## src/rtl/read_reply_router.sv

```systemverilog
// Tagged in-order reply router: tracks up to DEPTH outstanding reads from NCH
// requesters and steers each RX reply back to its issuer. Define RR_ARBITER_EN
// for round-robin arbitration; otherwise the lowest requesting index wins.
module read_reply_router #(
  parameter int NCH   = 2,
  parameter int DEPTH = 2,
  parameter int CW    = $clog2(NCH)
) (
  input  logic                       clk,
  input  logic                       reset,
  input  logic [NCH-1:0]             ch_req,
  output logic [NCH-1:0]             ch_grant,
  output logic                       tx_command_valid,
  input  logic                       tx_command_started,
  input  logic                       rx_started,
  input  logic                       rx_data_valid,
  input  logic                       rx_done,
  input  logic                       flush,
  output logic [NCH-1:0]             ch_rx_valid,
  output logic [NCH-1:0]             ch_rx_done,
  output logic [$clog2(DEPTH+1)-1:0] outstanding,
  output logic                       full,
  output logic                       empty,
  output logic                       error
);

  localparam int PW = $clog2(DEPTH);
  localparam int OW = $clog2(DEPTH+1);

  typedef enum logic {TX_UNLOCKED, TX_LOCKED} tx_state_e;
  typedef enum logic {RX_IDLE, RX_BUSY} rx_state_e;

  tx_state_e tx_q, tx_next;
  rx_state_e rx_q, rx_next;

  logic [CW-1:0]    sel_q, sel, arb_sel, cand;
  logic             found;
  logic             push, pop, dec;
  logic [PW-1:0]    wr_ptr, rd_ptr;
  logic [OW-1:0]    count_q;
  logic [CW-1:0]    id_mem [DEPTH];
  logic [DEPTH-1:0] keep_mem;
  logic [CW-1:0]    cur_id;
  logic             cur_keep;

`ifdef RR_ARBITER_EN
  logic [CW-1:0] rr_ptr;
`endif

  assign full        = (count_q == OW'(DEPTH));
  assign empty       = (count_q == '0);
  assign outstanding = count_q;

  // NOTE: every always_comb output gets a default first so no path can infer a latch.
  always_comb begin
    arb_sel = '0;
    cand    = '0;
    found   = 1'b0;
    for (int k = 0; k < NCH; k++) begin
`ifdef RR_ARBITER_EN
      cand = CW'((int'(rr_ptr) + k) % NCH);
`else
      cand = CW'(k);
`endif
      if (!found && ch_req[cand]) begin
        arb_sel = cand;
        found   = 1'b1;
      end
    end
  end

  // A locked offer keeps its channel even if that channel drops its request.
  always_comb begin
    tx_next          = tx_q;
    sel              = (tx_q == TX_LOCKED) ? sel_q : arb_sel;
    tx_command_valid = ~full & ((tx_q == TX_LOCKED) | (|ch_req));
    push             = tx_command_valid & tx_command_started;
    ch_grant         = push ? (NCH'(1) << sel) : '0;
    unique case (tx_q)
      TX_UNLOCKED: if (tx_command_valid && !tx_command_started) tx_next = TX_LOCKED;
      TX_LOCKED:   if (tx_command_started || flush) tx_next = TX_UNLOCKED;
      default:     tx_next = TX_UNLOCKED;
    endcase
  end

  always_comb begin
    rx_next     = rx_q;
    pop         = rx_started & (count_q != '0);
    dec         = rx_done & (rx_q == RX_BUSY);
    ch_rx_valid = '0;
    ch_rx_done  = '0;
    if (rx_q == RX_BUSY && cur_keep) begin
      if (rx_data_valid) ch_rx_valid = NCH'(1) << cur_id;
      if (rx_done)       ch_rx_done  = NCH'(1) << cur_id;
    end
    if (pop)      rx_next = RX_BUSY;
    else if (dec) rx_next = RX_IDLE;
  end

  // NOTE: sequential state uses non-blocking assignments so all registers update together.
  always_ff @(posedge clk) begin
    if (reset) begin
      tx_q    <= TX_UNLOCKED;
      rx_q    <= RX_IDLE;
      sel_q   <= '0;
      wr_ptr  <= '0;
      rd_ptr  <= '0;
      count_q <= '0;
      error   <= 1'b0;
`ifdef RR_ARBITER_EN
      rr_ptr  <= '0;
`endif
    end else begin
      tx_q <= tx_next;
      rx_q <= rx_next;
      if (tx_q == TX_UNLOCKED) sel_q <= arb_sel;
      if (push) wr_ptr <= wr_ptr + 1'b1;
      if (pop)  rd_ptr <= rd_ptr + 1'b1;
      unique case ({push, dec})
        2'b10:   count_q <= count_q + 1'b1;
        2'b01:   count_q <= count_q - 1'b1;
        default: count_q <= count_q;
      endcase
      if (rx_started && count_q == '0) error <= 1'b1;
`ifdef RR_ARBITER_EN
      if (push) rr_ptr <= (sel == CW'(NCH-1)) ? '0 : sel + 1'b1;
`endif
    end
  end

  // NOTE: queue storage has no reset; entries are only read after a push wrote them.
  always_ff @(posedge clk) begin
    if (flush) keep_mem <= '0;
    if (push) begin
      id_mem[wr_ptr]   <= sel;
      keep_mem[wr_ptr] <= 1'b1;
    end
    if (pop) begin
      cur_id   <= id_mem[rd_ptr];
      cur_keep <= keep_mem[rd_ptr] & ~flush;
    end else if (flush) begin
      cur_keep <= 1'b0;
    end
  end

endmodule

```

## config.mk

```make
export PLATFORM = ihp-sg13g2
export DESIGN_NAME = read_reply_router
export DESIGN_NICKNAME = d
export VERILOG_FILES = /design/src/rtl/read_reply_router.sv
export SDC_FILE = /design/constraint.sdc
export NUM_CORES = 1
export LEC_CHECK = 0
export BUFFER_PORTS_ARGS = -buffer_cell sg13g2_buf_1
export CAP_MARGIN = 5
export CORE_AREA = 18 18 81 84
export CTS_CLUSTER_SIZE = 6
export DETAILED_ROUTE_END_ITERATION = 8
export DIE_AREA = 0 0 99 102
export PLACE_DENSITY_LB_ADDON = 0.05
export SLEW_MARGIN = 20
export SYNTH_ARGS = -nofsm -noshare
export SYNTH_HDL_FRONTEND = slang
export SYNTH_SLANG_ARGS = --single-unit
```

## constraint.sdc

```tcl
create_clock -name clk -period 1.4 [get_ports clk]
set_input_delay 0.21 -clock clk [delete_from_list [all_inputs] [get_ports clk]]
set_output_delay 0.21 -clock clk [all_outputs]
set_load 0.03 [all_outputs]
```

==> Word-level counts from Yosys, hierarchy flattened <==
Memories as Yosys holds them, arrays and structs flattened. A register that Yosys moved wholly into a read port is not among the register bits.
Cells that the tools add are included.
{ "classes": {"n_lt_le_gt_ge": 3, "addsub": 4, "bitwise": 10, "n_eq_ne": 3, "muxes": 24, "reduce_logical": 14, "shifts": 2} }
{ "op_table": {"columns": ["op", "count"], "rows": [
  ["$mux W1", 14],
  ["$mux W2", 7],
  ["$reduce_bool A2 Y1", 4],
  ["$and A1 B1 Y1", 5],
  ["$logic_and A1 B1 Y1", 5],
  ["$eq A2 B2 Y1 const B", 2],
  ["$lt A1 B2 Y1 const B", 2],
  ["$pmux W2 S2", 1],
  ["$shl A1 B1 Y2 const A", 2],
  ["$not A1 Y1", 3],
  ["$add A1 B1 Y1 const B", 2],
  ["$add A2 B1 Y2 const B", 1],
  ["$eq A2 B1 Y1 const B", 1],
  ["$logic_not A1 Y1", 2],
  ["$logic_not A2 Y1", 1],
  ["$or A2 B2 Y2", 1],
  ["$pmux W1 S2", 1],
  ["$reduce_or A2 Y1", 1],
  ["$sub A2 B1 Y2 const B", 1],
  ["$demux W1 S1", 1],
  ["$ge A1 B1 Y1 const B", 1],
  ["$logic_or A1 B1 Y1", 1],
  ["$or A1 B1 Y1", 1]
]} }
{ "word_totals": {"word_cells": 70, "ram_bits": 2, "output_inout_bits": 12, "n_memories": 1, "register_bits": 11, "input_bits": 9} }
{ "mem_list": {"columns": ["memory", "depth", "width", "rd", "rd_ports_with_merged_regs", "write_ports", "line_no", "source"], "rows": [
  ["id_mem", 2, 1, 1, 1, 1, "41", "logic [CW-1:0] id_mem [DEPTH];"]
]} }

==> Longest topological paths before layout <==
Gate-level depths: netlist of run 1.
{ "logic_depth": {"ltp_word": 7, "mapped_depth": 5, "mapped_depth_nobuf": 5} }

==> Least setup slack after synthesis of run 1 <==
OpenSTA, ideal clock, no wires.
{ "synth_path": {"path_type": "register -> output", "startpoint": "reg count_q[0], in the netlist outstanding[0]", "endpoint": "out ch_grant[0]", "t_arrival_ns": 0.878, "required_ns": 1.190, "path_stages_with_launch": 4, "n_path_buf": 0, "setup_slack_ns": 0.312, "cell_sequence": "dfrbpq_1 -> nand2b_2 -> nand3_1 -> nor2_1"} }
{ "synth_via": {"elab_chain_cells": 5} }
{ "synth_rtl": {"columns": ["item", "line_no", "source"], "rows": [
  ["start, declared", "40", "logic [OW-1:0] count_q;"],
  ["start signal, assigned", "120", "2'b10: count_q <= count_q + 1'b1;"],
  ["start signal, assigned", "121", "2'b01: count_q <= count_q - 1'b1;"],
  ["start signal, assigned", "122", "default: count_q <= count_q;"],
  ["$eq A2 B2 Y1", "50", "assign full = (count_q == OW'(DEPTH));"],
  ["$not A1 Y1", "76", "tx_command_valid = ~full & ((tx_q == TX_LOCKED) | (|ch_req));"],
  ["$and A1 B1 Y1", "76", null],
  ["$and A1 B1 Y1", "77", "push = tx_command_valid & tx_command_started;"],
  ["$mux W2", "78", "ch_grant = push ? (NCH'(1) << sel) : '0;"],
  ["end, declared", "12", "output logic [NCH-1:0] ch_grant,"]
]} }
Every way passes these cells.

==> Worst setup path after layout of run 1 <==
Same ends and word-level chain as after synthesis.

==> results.sh, run 1 <==
export IMPL_p_leak_nw=154.3
export IMPL_yosys_cell_count_top_type="sg13g2_dfrbpq_1"
export IMPL_p_switching_uw=230.1
export IMPL_syn_area_per_cell_um2=16.63
export IMPL_maxSlewHeadroom=0.8792
export IMPL_synth_ff_latch_count=14
export IMPL_cts_htree_levels=1
export IMPL_grt_setup_unrepaired="no"
export IMPL_final_core_utilization=0.3919
export IMPL_clock_sinks=14
export IMPL_synth_largest_area_cell="sg13g2_dfrbpq_1"
export IMPL_use_metal3=0.05017
export IMPL_wire_length_of_the_first_global_routing_pass_um=3621
export IMPL_num_antenna_cells=0
export IMPL_gr_total_overflow=0
export IMPL_power_sequential_fraction=0.677
export IMPL_critical_path_peak_fanout=8
export IMPL_io_buffers=20
export IMPL_netlist_area_leader_share=0.5287
export IMPL_fin_crit_ns=1.256
export IMPL_design_die_area_um2=10100
export IMPL_num_fill_cells=271
export IMPL_floorplan_initialDensity=0.3235
export IMPL_post_route_clock_skew_ns=0.0003980
export IMPL_finalHoldViolations=0
export IMPL_cts_root_to_sink_buffers=2
export IMPL_layout_drive_gt1_share=0.05217
export IMPL_max_slew_worst_pin_slew_ns=0.3029
export IMPL_clkTransAtPathRegs_ns=0.08
export IMPL_critPathKind="flip-flop to output pin"
export IMPL_boundary_pin_count=21
export IMPL_internal_power_uw=768.1
export IMPL_fanout_violations=0
export IMPL_ant_nets=0
export IMPL_cts_resized_gates=0
export IMPL_relative_contribution_of_combinational_cells_to_total_power=0.198
export IMPL_finish_instance_area_um2=1571
export IMPL_row_count=17
export IMPL_largest_cells_by_area_after_synthesis="sg13g2_dfrbpq_1, sg13g2_nor2_1, sg13g2_a21oi_1"
export IMPL_cts_setup_buffers=0
export IMPL_clock_power_share=0.125
export IMPL_route_final_wire_length_um=2182
export IMPL_critPathLaunchType="flip-flop"
export IMPL_tap_cells=0
export IMPL_place_hpwl_um=1836
export IMPL_grt_start_max_net_pins=9
export IMPL_p_sw_frac=0.2305
export IMPL_postSynth_topFlopCell="sg13g2_dfrbpq_1"
export IMPL_die_x_um=99
export IMPL_final_worst_path_setup_slack_ns=0.1438
export IMPL_grt_pass1_vias=604
export IMPL_final_min_period_over_clock_period=0.8973
export IMPL_clock_fmax_mhz=796.1
export IMPL_grt_antenna_before_repair=0
export IMPL_gr_usage_metal2=0.08839
export IMPL_cts_root_buffer_cell="sg13g2_buf_2"
export IMPL_outcome="finished, final reports clean"
export IMPL_synth_top_cells_by_count="sg13g2_dfrbpq_1, sg13g2_nor2_1, sg13g2_a21oi_1, sg13g2_nand2b_1, sg13g2_nand2_1"
export IMPL_busiest_layer_in_global_routing="Metal2"
export IMPL_cts_tree="built"
export IMPL_post_drt_wl_per_cell_um=18.97
export IMPL_ir_drop_mv=6.149
export IMPL_fin_nets=126
export IMPL_power_per_cell_area_nw_per_um2=635.4
export IMPL_final_max_slew_violation_count=0
export IMPL_place_ws_ns=0.3225
export IMPL_worst_endpoint_required_ns=1.19
export IMPL_hold_class="input pin to flip-flop"
export IMPL_detail_route_vias_per_cell=4.800
export IMPL_fp_coreArea_um2=4010
export IMPL_detailedRoute_firstPassIterationCount=4
export IMPL_syn2layout_area_growth_pct=21.12
export IMPL_worst_ep_arrival_time_ns=1.05
export IMPL_final_setup_viol_count=0
export IMPL_tritoncts_num_buffers=3
export IMPL_postPlaceCellArea_um2=1544
export IMPL_synthesis_instances=78
export IMPL_num_vias=552
export IMPL_gp_routability_congestion=0.4552
export IMPL_globalRouteTotalUtil=0.03369
export IMPL_cts_hold_fix_buffers=0
export IMPL_dp_cells=112
export IMPL_clock_latency_ns=0.18
export IMPL_global_route_usage_metal4=0
export IMPL_max_cap_violations=0
export IMPL_final_cells=115
export IMPL_endpoint_kind="output pin"
export IMPL_syn_area_um2=1297
export IMPL_synth_lib_cells_used_distinct=23
export IMPL_count_of_yosys_warnings_during_synthesis=1
export IMPL_synth_yosys_seq_area_share=0.5287
export IMPL_drtIter0Drc=23
export IMPL_setup_total_negative_slack_ns=0
export IMPL_drc=0
export IMPL_die_y_um=102
## routing by layer
metal	routed length [um]	part of all wire	vias up
Metal1	-	-	330
Metal2	1274	0.58	222
Metal3	908	0.42	0
Metal4	0	0	0
Metal5	0	0	-
## flip-flops by register name, summed over array words and instances (netlist names)
name	flops
id_mem	2
keep_mem	2
outstanding	2
cur_id	1
cur_keep	1
error	1
rd_ptr	1
rx_q	1
sel_q	1
tx_q	1
wr_ptr	1
## final timing paths
| path | depth (start not counted) | slack (ns) | from | to |
|---|---|---|---|---|
| max reg2reg | 4 | 0.39 | outstanding[0] | id_mem[0] |
| min | 2 | 0.17 | tx_command_started | tx_q |
| max | 4 | 0.14 | outstanding[0] | ch_grant[0] |
| min reg2reg | 2 | 0.30 | error | error |
## kinds of logic after synthesis
group                  after synthesis  share of synthesized area
AO/OA/AOI/OAI                       12                    0.08951
XOR/XNOR                             4                    0.04476
buffers and inverters                3                    0.01259
flip-flops                          14                     0.5287
multiplexers                         3                    0.04196
other                                1                   0.005594
AND/OR/NAND/NOR                     41                     0.2769
## per-stage QoR
step | hold WS, ns | power (mW)
detailed placement | 0.2827 | 0.8910
global route | 0.1644 | 1.055
finish | 0.1746 | 0.9983
floorplan | 0.2627 | 0.8333
CTS | 0.1658 | 1.012
global placement | 0.2750 | 0.8908
## layout by cell type (no fill, tap or decap)
master / synthesis / layout
sg13g2_nand3b_1: 1 / 1
sg13g2_dfrbpq_1: 14 / 14
sg13g2_nor2_1: 13 / 13
sg13g2_a21oi_1: 6 / 6
sg13g2_nor3_1: 4 / 4
sg13g2_mux2_1: 3 / 3
sg13g2_nand2b_1: 6 / 6
sg13g2_o21ai_1: 4 / 4
sg13g2_or3_1: 1 / 1
sg13g2_nor2b_1: 3 / 3
sg13g2_buf_1: 0 / 21
sg13g2_tiehi: 1 / 14
sg13g2_nand2_1: 5 / 5
sg13g2_a21o_1: 2 / 2
sg13g2_and2_1: 1 / 1
sg13g2_or2_1: 1 / 1
sg13g2_buf_2: 0 / 3
sg13g2_and3_1: 1 / 1
sg13g2_nand2b_2: 1 / 1
sg13g2_xor2_1: 2 / 2
sg13g2_nor2_2: 1 / 1
sg13g2_nand3_1: 2 / 2
sg13g2_nand2_2: 1 / 1
sg13g2_inv_1: 3 / 3
sg13g2_xnor2_1: 2 / 2
## layout make-up
cell class              count  area [um^2]  share of cell area
multi-input cells          60        587.9              0.3741
repair buffers             21        152.4             0.09700
tie cells                  14        101.6             0.06467
clock buffers               3        27.22             0.01732
inverters                   3        16.33             0.01039
flip-flops and latches     14        685.8              0.4365
## critical path: stages (launching register included)
cell and delay (ns):
sg13g2_dfrbpq_1 0.28, sg13g2_nand2b_2 0.14, sg13g2_nand3_1 0.20, sg13g2_nor2_1 0.10, sg13g2_buf_1 0.16
## power by group through the flow
stage / logic [mW] / registers (mW) / clock network (mW)
final: 0.198 / 0.675 / 0.125
after global routing: 0.222 / 0.683 / 0.150
after CTS: 0.202 / 0.676 / 0.134
after detailed placement: 0.201 / 0.690 / 0
after global placement: 0.202 / 0.689 / 0
after floorplan: 0.141 / 0.692 / 0
(Power assumes the default switching activity.)
==> run 2, diff against run 1 <==
--- a/config.mk
+++ b/config.mk
@@ -7,6 +7,8 @@
 export LEC_CHECK = 0
 export BUFFER_PORTS_ARGS = -buffer_cell sg13g2_buf_1
 export CAP_MARGIN = 5
+export CELL_PAD_IN_SITES_DETAIL_PLACEMENT = 1
+export CELL_PAD_IN_SITES_GLOBAL_PLACEMENT = 1
 export CORE_AREA = 18 18 81 84
 export CTS_CLUSTER_SIZE = 6
 export DETAILED_ROUTE_END_ITERATION = 8
==> run 2 against run 1 <==
Effect of this change:
- critical path depth did not move
- global-route usage barely moved
- critical path type unchanged
- clock power barely moved
- largest power group unchanged
- first-iteration DRC count fell by 43%
- combinational power barely moved
- sequential power barely moved
- via count rose by 3.3%
- total power rose by 0.13%
- highest routed layer unchanged
- final area did not move
- clock skew rose by 0.0028 ns
- maximum frequency rose by 1.2%
- cell count did not move
==> results.sh, run 2 (synthesis gave the netlist of run 1 again) <==
export IMPL_outcome="finished, final reports clean"
export IMPL_cts_resized_gates=0
export IMPL_layout_cells_most_common_list="sg13g2_buf_1, sg13g2_dfrbpq_1, sg13g2_tiehi, sg13g2_nor2_1"
export IMPL_fanout_violations=0
export IMPL_layout_commonest_cell="sg13g2_buf_1"
export IMPL_max_slew_worst_pin_slew_ns=0.3042
export IMPL_post_drt_wl_per_cell_um=20.07
export IMPL_critPathKind="flip-flop to output pin"
export IMPL_gr_total_overflow=0
export IMPL_cp_num_buf_inv=1
export IMPL_relative_contribution_of_combinational_cells_to_total_power=0.201
export IMPL_hold_class="input pin to flip-flop"
export IMPL_wire_length_of_the_first_global_routing_pass_um=3816
export IMPL_tritoncts_num_buffers=3
export IMPL_fin_nets=126
export IMPL_design_die_area_um2=10100
export IMPL_postPlaceCellArea_um2=1544
export IMPL_clock_power_share=0.123
export IMPL_max_stage_delay_ns=0.27
export IMPL_ir_drop_mv=8.081
export IMPL_p_leak_nw=145.2
export IMPL_die_x_um=99
export IMPL_grt_antenna_before_repair=0
export IMPL_maxSlewHeadroom=0.8787
export IMPL_io_buffers=20
export IMPL_p_switching_uw=231.3
export IMPL_critical_path_peak_fanout=8
export IMPL_final_min_period_over_clock_period=0.8867
export IMPL_cts_hold_fix_buffers=0
export IMPL_worst_endpoint_required_ns=1.19
export IMPL_drtIter0Drc=13
export IMPL_critPathLaunchType="flip-flop"
export IMPL_num_fill_cells=300
export IMPL_cts_setup_buffers=0
export IMPL_clkTransAtPathRegs_ns=0.08
export IMPL_cts_tree="built"
export IMPL_gp_routability_congestion=0.4722
export IMPL_worst_ep_arrival_time_ns=1.03
export IMPL_tap_cells=0
export IMPL_internal_power_uw=768.1
export IMPL_clock_latency_ns=0.17
export IMPL_endpoint_kind="output pin"
export IMPL_setup_reg_to_reg_worst_slack_ns=0.40
export IMPL_final_max_slew_violation_count=0
export IMPL_row_count=17
export IMPL_critPathTopFamily="simple AND/OR/NAND/NOR gates"
export IMPL_detailedRoute_firstPassIterationCount=4
export IMPL_cts_root_to_sink_buffers=2
export IMPL_fp_coreArea_um2=4010
export IMPL_finalHoldViolations=0
export IMPL_globalRouteTotalUtil=0.03390
export IMPL_fin_crit_ns=1.241
export IMPL_route_final_wire_length_um=2308
export IMPL_grt_start_max_net_pins=9
export IMPL_clock_fmax_mhz=805.5
export IMPL_num_antenna_cells=0
export IMPL_setup_total_negative_slack_ns=0
export IMPL_final_setup_viol_count=0
export IMPL_power_per_cell_area_nw_per_um2=636.2
export IMPL_place_hpwl_um=1960
export IMPL_cts_htree_levels=1
export IMPL_worstPathCellList="nand2b_2 -> nand3_1 -> nor2_1 -> buf_1"
export IMPL_post_route_clock_skew_ns=0.003216
export IMPL_die_y_um=102
export IMPL_finish_instance_area_um2=1571
export IMPL_clock_sinks=14
export IMPL_syn2layout_area_growth_pct=21.12
export IMPL_max_cap_violations=0
export IMPL_power_sequential_fraction=0.676
export IMPL_floorplan_initialDensity=0.3235
export IMPL_slowest_stage="sg13g2_dfrbpq_1"
export IMPL_p_sw_frac=0.2314
export IMPL_layout_drive_gt1_share=0.05217
export IMPL_drc=0
export IMPL_grt_pass1_vias=642
export IMPL_ant_nets=0
export IMPL_boundary_pin_count=21
export IMPL_num_vias=570
export IMPL_grt_setup_unrepaired="no"
export IMPL_detail_route_vias_per_cell=4.957
export IMPL_cts_root_buffer_cell="sg13g2_buf_2"
## run 2: cell counts in the layout (fill, tap and decap cells not counted)
No cell type changed its count.
## run 2: worst reg2reg max path: cells and delay by family, from the launching register on
| family | cells | stage delay, ns |
|---|---|---|
| flops | 1 | 0.27 |
| simple gates | 3 | 0.46 |
| mux | 1 | 0.18 |
## run 2: worst paths after layout
kind / from / to / depth (start not counted)
worst max register to register: outstanding[0] / id_mem[0] / 4
worst min-delay path: tx_command_started / tx_q / 2
worst min register to register: error / error / 2
worst max-delay path: outstanding[0] / ch_grant[0] / 4
## run 2: power groups by stage
| stage | combinational [mW] | clock, mW | sequential [mW] |
|---|---|---|---|
| 3_5_place_dp | 0.204 | 0 | 0.690 |
| 3_3_place_gp | 0.203 | 0 | 0.688 |
| 6_report | 0.201 | 0.123 | 0.676 |
| 4_1_cts | 0.205 | 0.131 | 0.676 |
| 5_1_grt | 0.225 | 0.142 | 0.683 |
| 2_1_floorplan | 0.141 | 0 | 0.692 |
## run 2: stage by stage
step	worst slack, ns	hold WS (ns)	total power, mW	util	cells
CTS	0.1414	0.1774	1.012	0.3919	115
finish	0.1586	0.1855	0.9996	0.3919	115
floorplan	0.3116	0.2627	0.8333	-	91
global route	0.03405	0.1763	1.050	0.3919	115
detailed placement	0.2933	0.2764	0.8945	0.3851	112
global placement	0.2874	0.2749	0.8913	0.3851	112
## run 2: metal layers
metal,vias up,global-route usage,part of all wire,wire length [um]
Metal1,329,-,-,-
Metal2,241,0.08228,0.57,1312
Metal3,0,0.05574,0.43,996
Metal4,0,0,0,0
Metal5,-,0,0,0
## run 2: area by class of cell
class                   count  area, um^2  area share
flip-flops and latches     14       685.8      0.4365
clock buffers               3       27.22     0.01732
multi-input cells          60       587.9      0.3741
repair buffers             21       152.4     0.09700
inverters                   3       16.33     0.01039
tie cells                  14       101.6     0.06467
==> run 3, diff against run 2 <==
--- a/config.mk
+++ b/config.mk
@@ -13,6 +13,7 @@
 export CTS_CLUSTER_SIZE = 6
 export DETAILED_ROUTE_END_ITERATION = 8
 export DIE_AREA = 0 0 99 102
+export GPL_TIMING_DRIVEN = 0
 export PLACE_DENSITY_LB_ADDON = 0.05
 export SLEW_MARGIN = 20
 export SYNTH_ARGS = -nofsm -noshare
==> run 3 against run 2 <==
Effect of this change:
- critical path depth unchanged
- sequential power hardly changed
- total power up 0.51%
- register-to-register slack about the same
- clock power hardly changed
- hold slack worse by 0.0084 ns
- final area grew 0.92%
- combinational power hardly changed
- cell count rose by 1.7%
- critical path type unchanged
==> results.sh, run 3 (synthesis gave the netlist of run 1 again) <==
export IMPL_worst_ep_arrival_time_ns=1.04
export IMPL_globalRouteTotalUtil=0.03640
export IMPL_fp_coreArea_um2=4010
export IMPL_final_setup_viol_count=0
export IMPL_worst_endpoint_required_ns=1.19
export IMPL_clock_power_share=0.126
export IMPL_num_antenna_cells=0
export IMPL_cts_htree_levels=1
export IMPL_ff_latch_area_um2=685.8
export IMPL_clock_latency_ns=0.18
export IMPL_layout_cells_most_common_list="sg13g2_buf_1, sg13g2_dfrbpq_1, sg13g2_tiehi, sg13g2_nor2_1"
export IMPL_max_cap_violations=0
export IMPL_critPathKind="flip-flop to output pin"
export IMPL_cts_hold_fix_buffers=0
export IMPL_post_route_clock_skew_ns=0.007173
export IMPL_final_cells=117
export IMPL_design_die_area_um2=10100
export IMPL_grt_setup_unrepaired="no"
export IMPL_clock_fmax_mhz=803.0
export IMPL_whs_ns=0.1771
export IMPL_hold_depth=2
export IMPL_tritoncts_num_buffers=3
export IMPL_detailedRoute_firstPassIterationCount=4
export IMPL_fin_nets=128
export IMPL_gr_total_overflow=0
export IMPL_p_switching_uw=234.6
export IMPL_relative_contribution_of_combinational_cells_to_total_power=0.202
export IMPL_layout_commonest_cell="sg13g2_buf_1"
export IMPL_grt_antenna_before_repair=0
export IMPL_maxSlewHeadroom=0.8829
export IMPL_power_sequential_fraction=0.672
export IMPL_cts_root_to_sink_buffers=2
export IMPL_p_sw_frac=0.2335
export IMPL_multiInputGateArea_um2=587.9
export IMPL_p_leak_nw=144.7
export IMPL_wire_length_of_the_first_global_routing_pass_um=3967
export IMPL_die_x_um=99
export IMPL_ir_drop_mv=3.729
export IMPL_fanout_violations=0
export IMPL_drc=0
export IMPL_setup_reg_to_reg_worst_slack_ns=0.40
export IMPL_final_worst_path_setup_slack_ns=0.1547
export IMPL_cts_setup_buffers=0
export IMPL_gp_routability_congestion=0.4582
export IMPL_ant_nets=0
export IMPL_io_buffers=20
export IMPL_place_hpwl_um=1980
export IMPL_power_per_cell_area_nw_per_um2=633.5
export IMPL_cts_tree="built"
export IMPL_post_drt_wl_per_cell_um=20.46
export IMPL_syn2layout_area_growth_pct=22.24
export IMPL_worst_r2r_cell_count=5
export IMPL_outcome="finished, final reports clean"
export IMPL_clock_sinks=14
export IMPL_detail_route_vias_per_cell=4.991
export IMPL_final_max_slew_violation_count=0
export IMPL_tap_cells=0
export IMPL_route_final_wire_length_um=2394
export IMPL_final_min_period_over_clock_period=0.8895
export IMPL_place_ws_ns=0.3006
export IMPL_setup_total_negative_slack_ns=0
export IMPL_critPathLaunchType="flip-flop"
export IMPL_critical_path_reg2reg_startpoint="outstanding[0]"
export IMPL_finalHoldViolations=0
export IMPL_hold_path_end="tx_q"
export IMPL_drtIter0Drc=15
export IMPL_critical_path_peak_fanout=8
export IMPL_reg2reg_to="id_mem[0]"
export IMPL_endpoint_kind="output pin"
export IMPL_num_vias=584
export IMPL_fin_crit_ns=1.245
export IMPL_boundary_pin_count=21
export IMPL_internal_power_uw=769.9
export IMPL_hold_start="tx_command_started"
export IMPL_die_y_um=102
export IMPL_cts_resized_gates=0
export IMPL_row_count=17
export IMPL_num_fill_cells=300
export IMPL_max_slew_worst_pin_slew_ns=0.2935
export IMPL_floorplan_initialDensity=0.3235
export IMPL_cts_root_buffer_cell="sg13g2_buf_2"
export IMPL_layout_drive_gt1_share=0.05128
export IMPL_hold_class="input pin to flip-flop"
export IMPL_grt_pass1_vias=641
export IMPL_grt_start_max_net_pins=9
export IMPL_dp_cells=112
export IMPL_clkTransAtPathRegs_ns=0.08
-- run 3: critical path: stages, from the launching register on --
cell and delay (ns):
sg13g2_dfrbpq_1 0.28, sg13g2_nand2b_2 0.14, sg13g2_and3_1 0.19, sg13g2_and2_1 0.11, sg13g2_buf_1 0.15
-- run 3: layout make-up --
type / count / area share
inverters: 3 / 0.01030
tie cells: 14 / 0.06407
flip-flops and latches: 14 / 0.4325
repair buffers: 23 / 0.1053
clock buffers: 3 / 0.01716
multi-input cells: 60 / 0.3707
-- run 3: worst max path at each step --
stage	depth (start not counted)	from	end	slack, ns
floorplan	3	outstanding[0]	ch_grant[0]	0.31
global placement	5	ch_req[0]	ch_grant[1]	0.32
detailed placement	5	ch_req[1]	ch_grant[0]	0.30
CTS	4	outstanding[0]	ch_grant[0]	0.08
global route	4	outstanding[0]	ch_grant[1]	0.05
finish	4	outstanding[0]	ch_grant[1]	0.15
-- run 3: metrics by stage --
stage,power (mW),util,area [um^2]
floorplan,0.8333,-,1392
global placement,0.8876,0.3833,1537
detailed placement,0.8948,0.3851,1544
CTS,1.017,0.3919,1571
global route,1.067,0.3955,1586
finish,1.005,0.3955,1586
-- run 3: per-layer routing --
layer   up-vias  routed length [um]  track usage
Metal1      333                   -            -
Metal2      247                1322      0.09027
Metal3        4                1041      0.05834
Metal4        0                  30            0
Metal5        -                   0            0
-- run 3: power groups by stage --
stage          Clock, mW  Sequential (mW)  Combinational, mW
2_1_floorplan          0            0.692              0.141
3_3_place_gp           0            0.687              0.200
3_5_place_dp           0            0.690              0.205
4_1_cts            0.135            0.677              0.206
5_1_grt            0.155            0.682              0.230
6_report           0.126            0.676              0.203
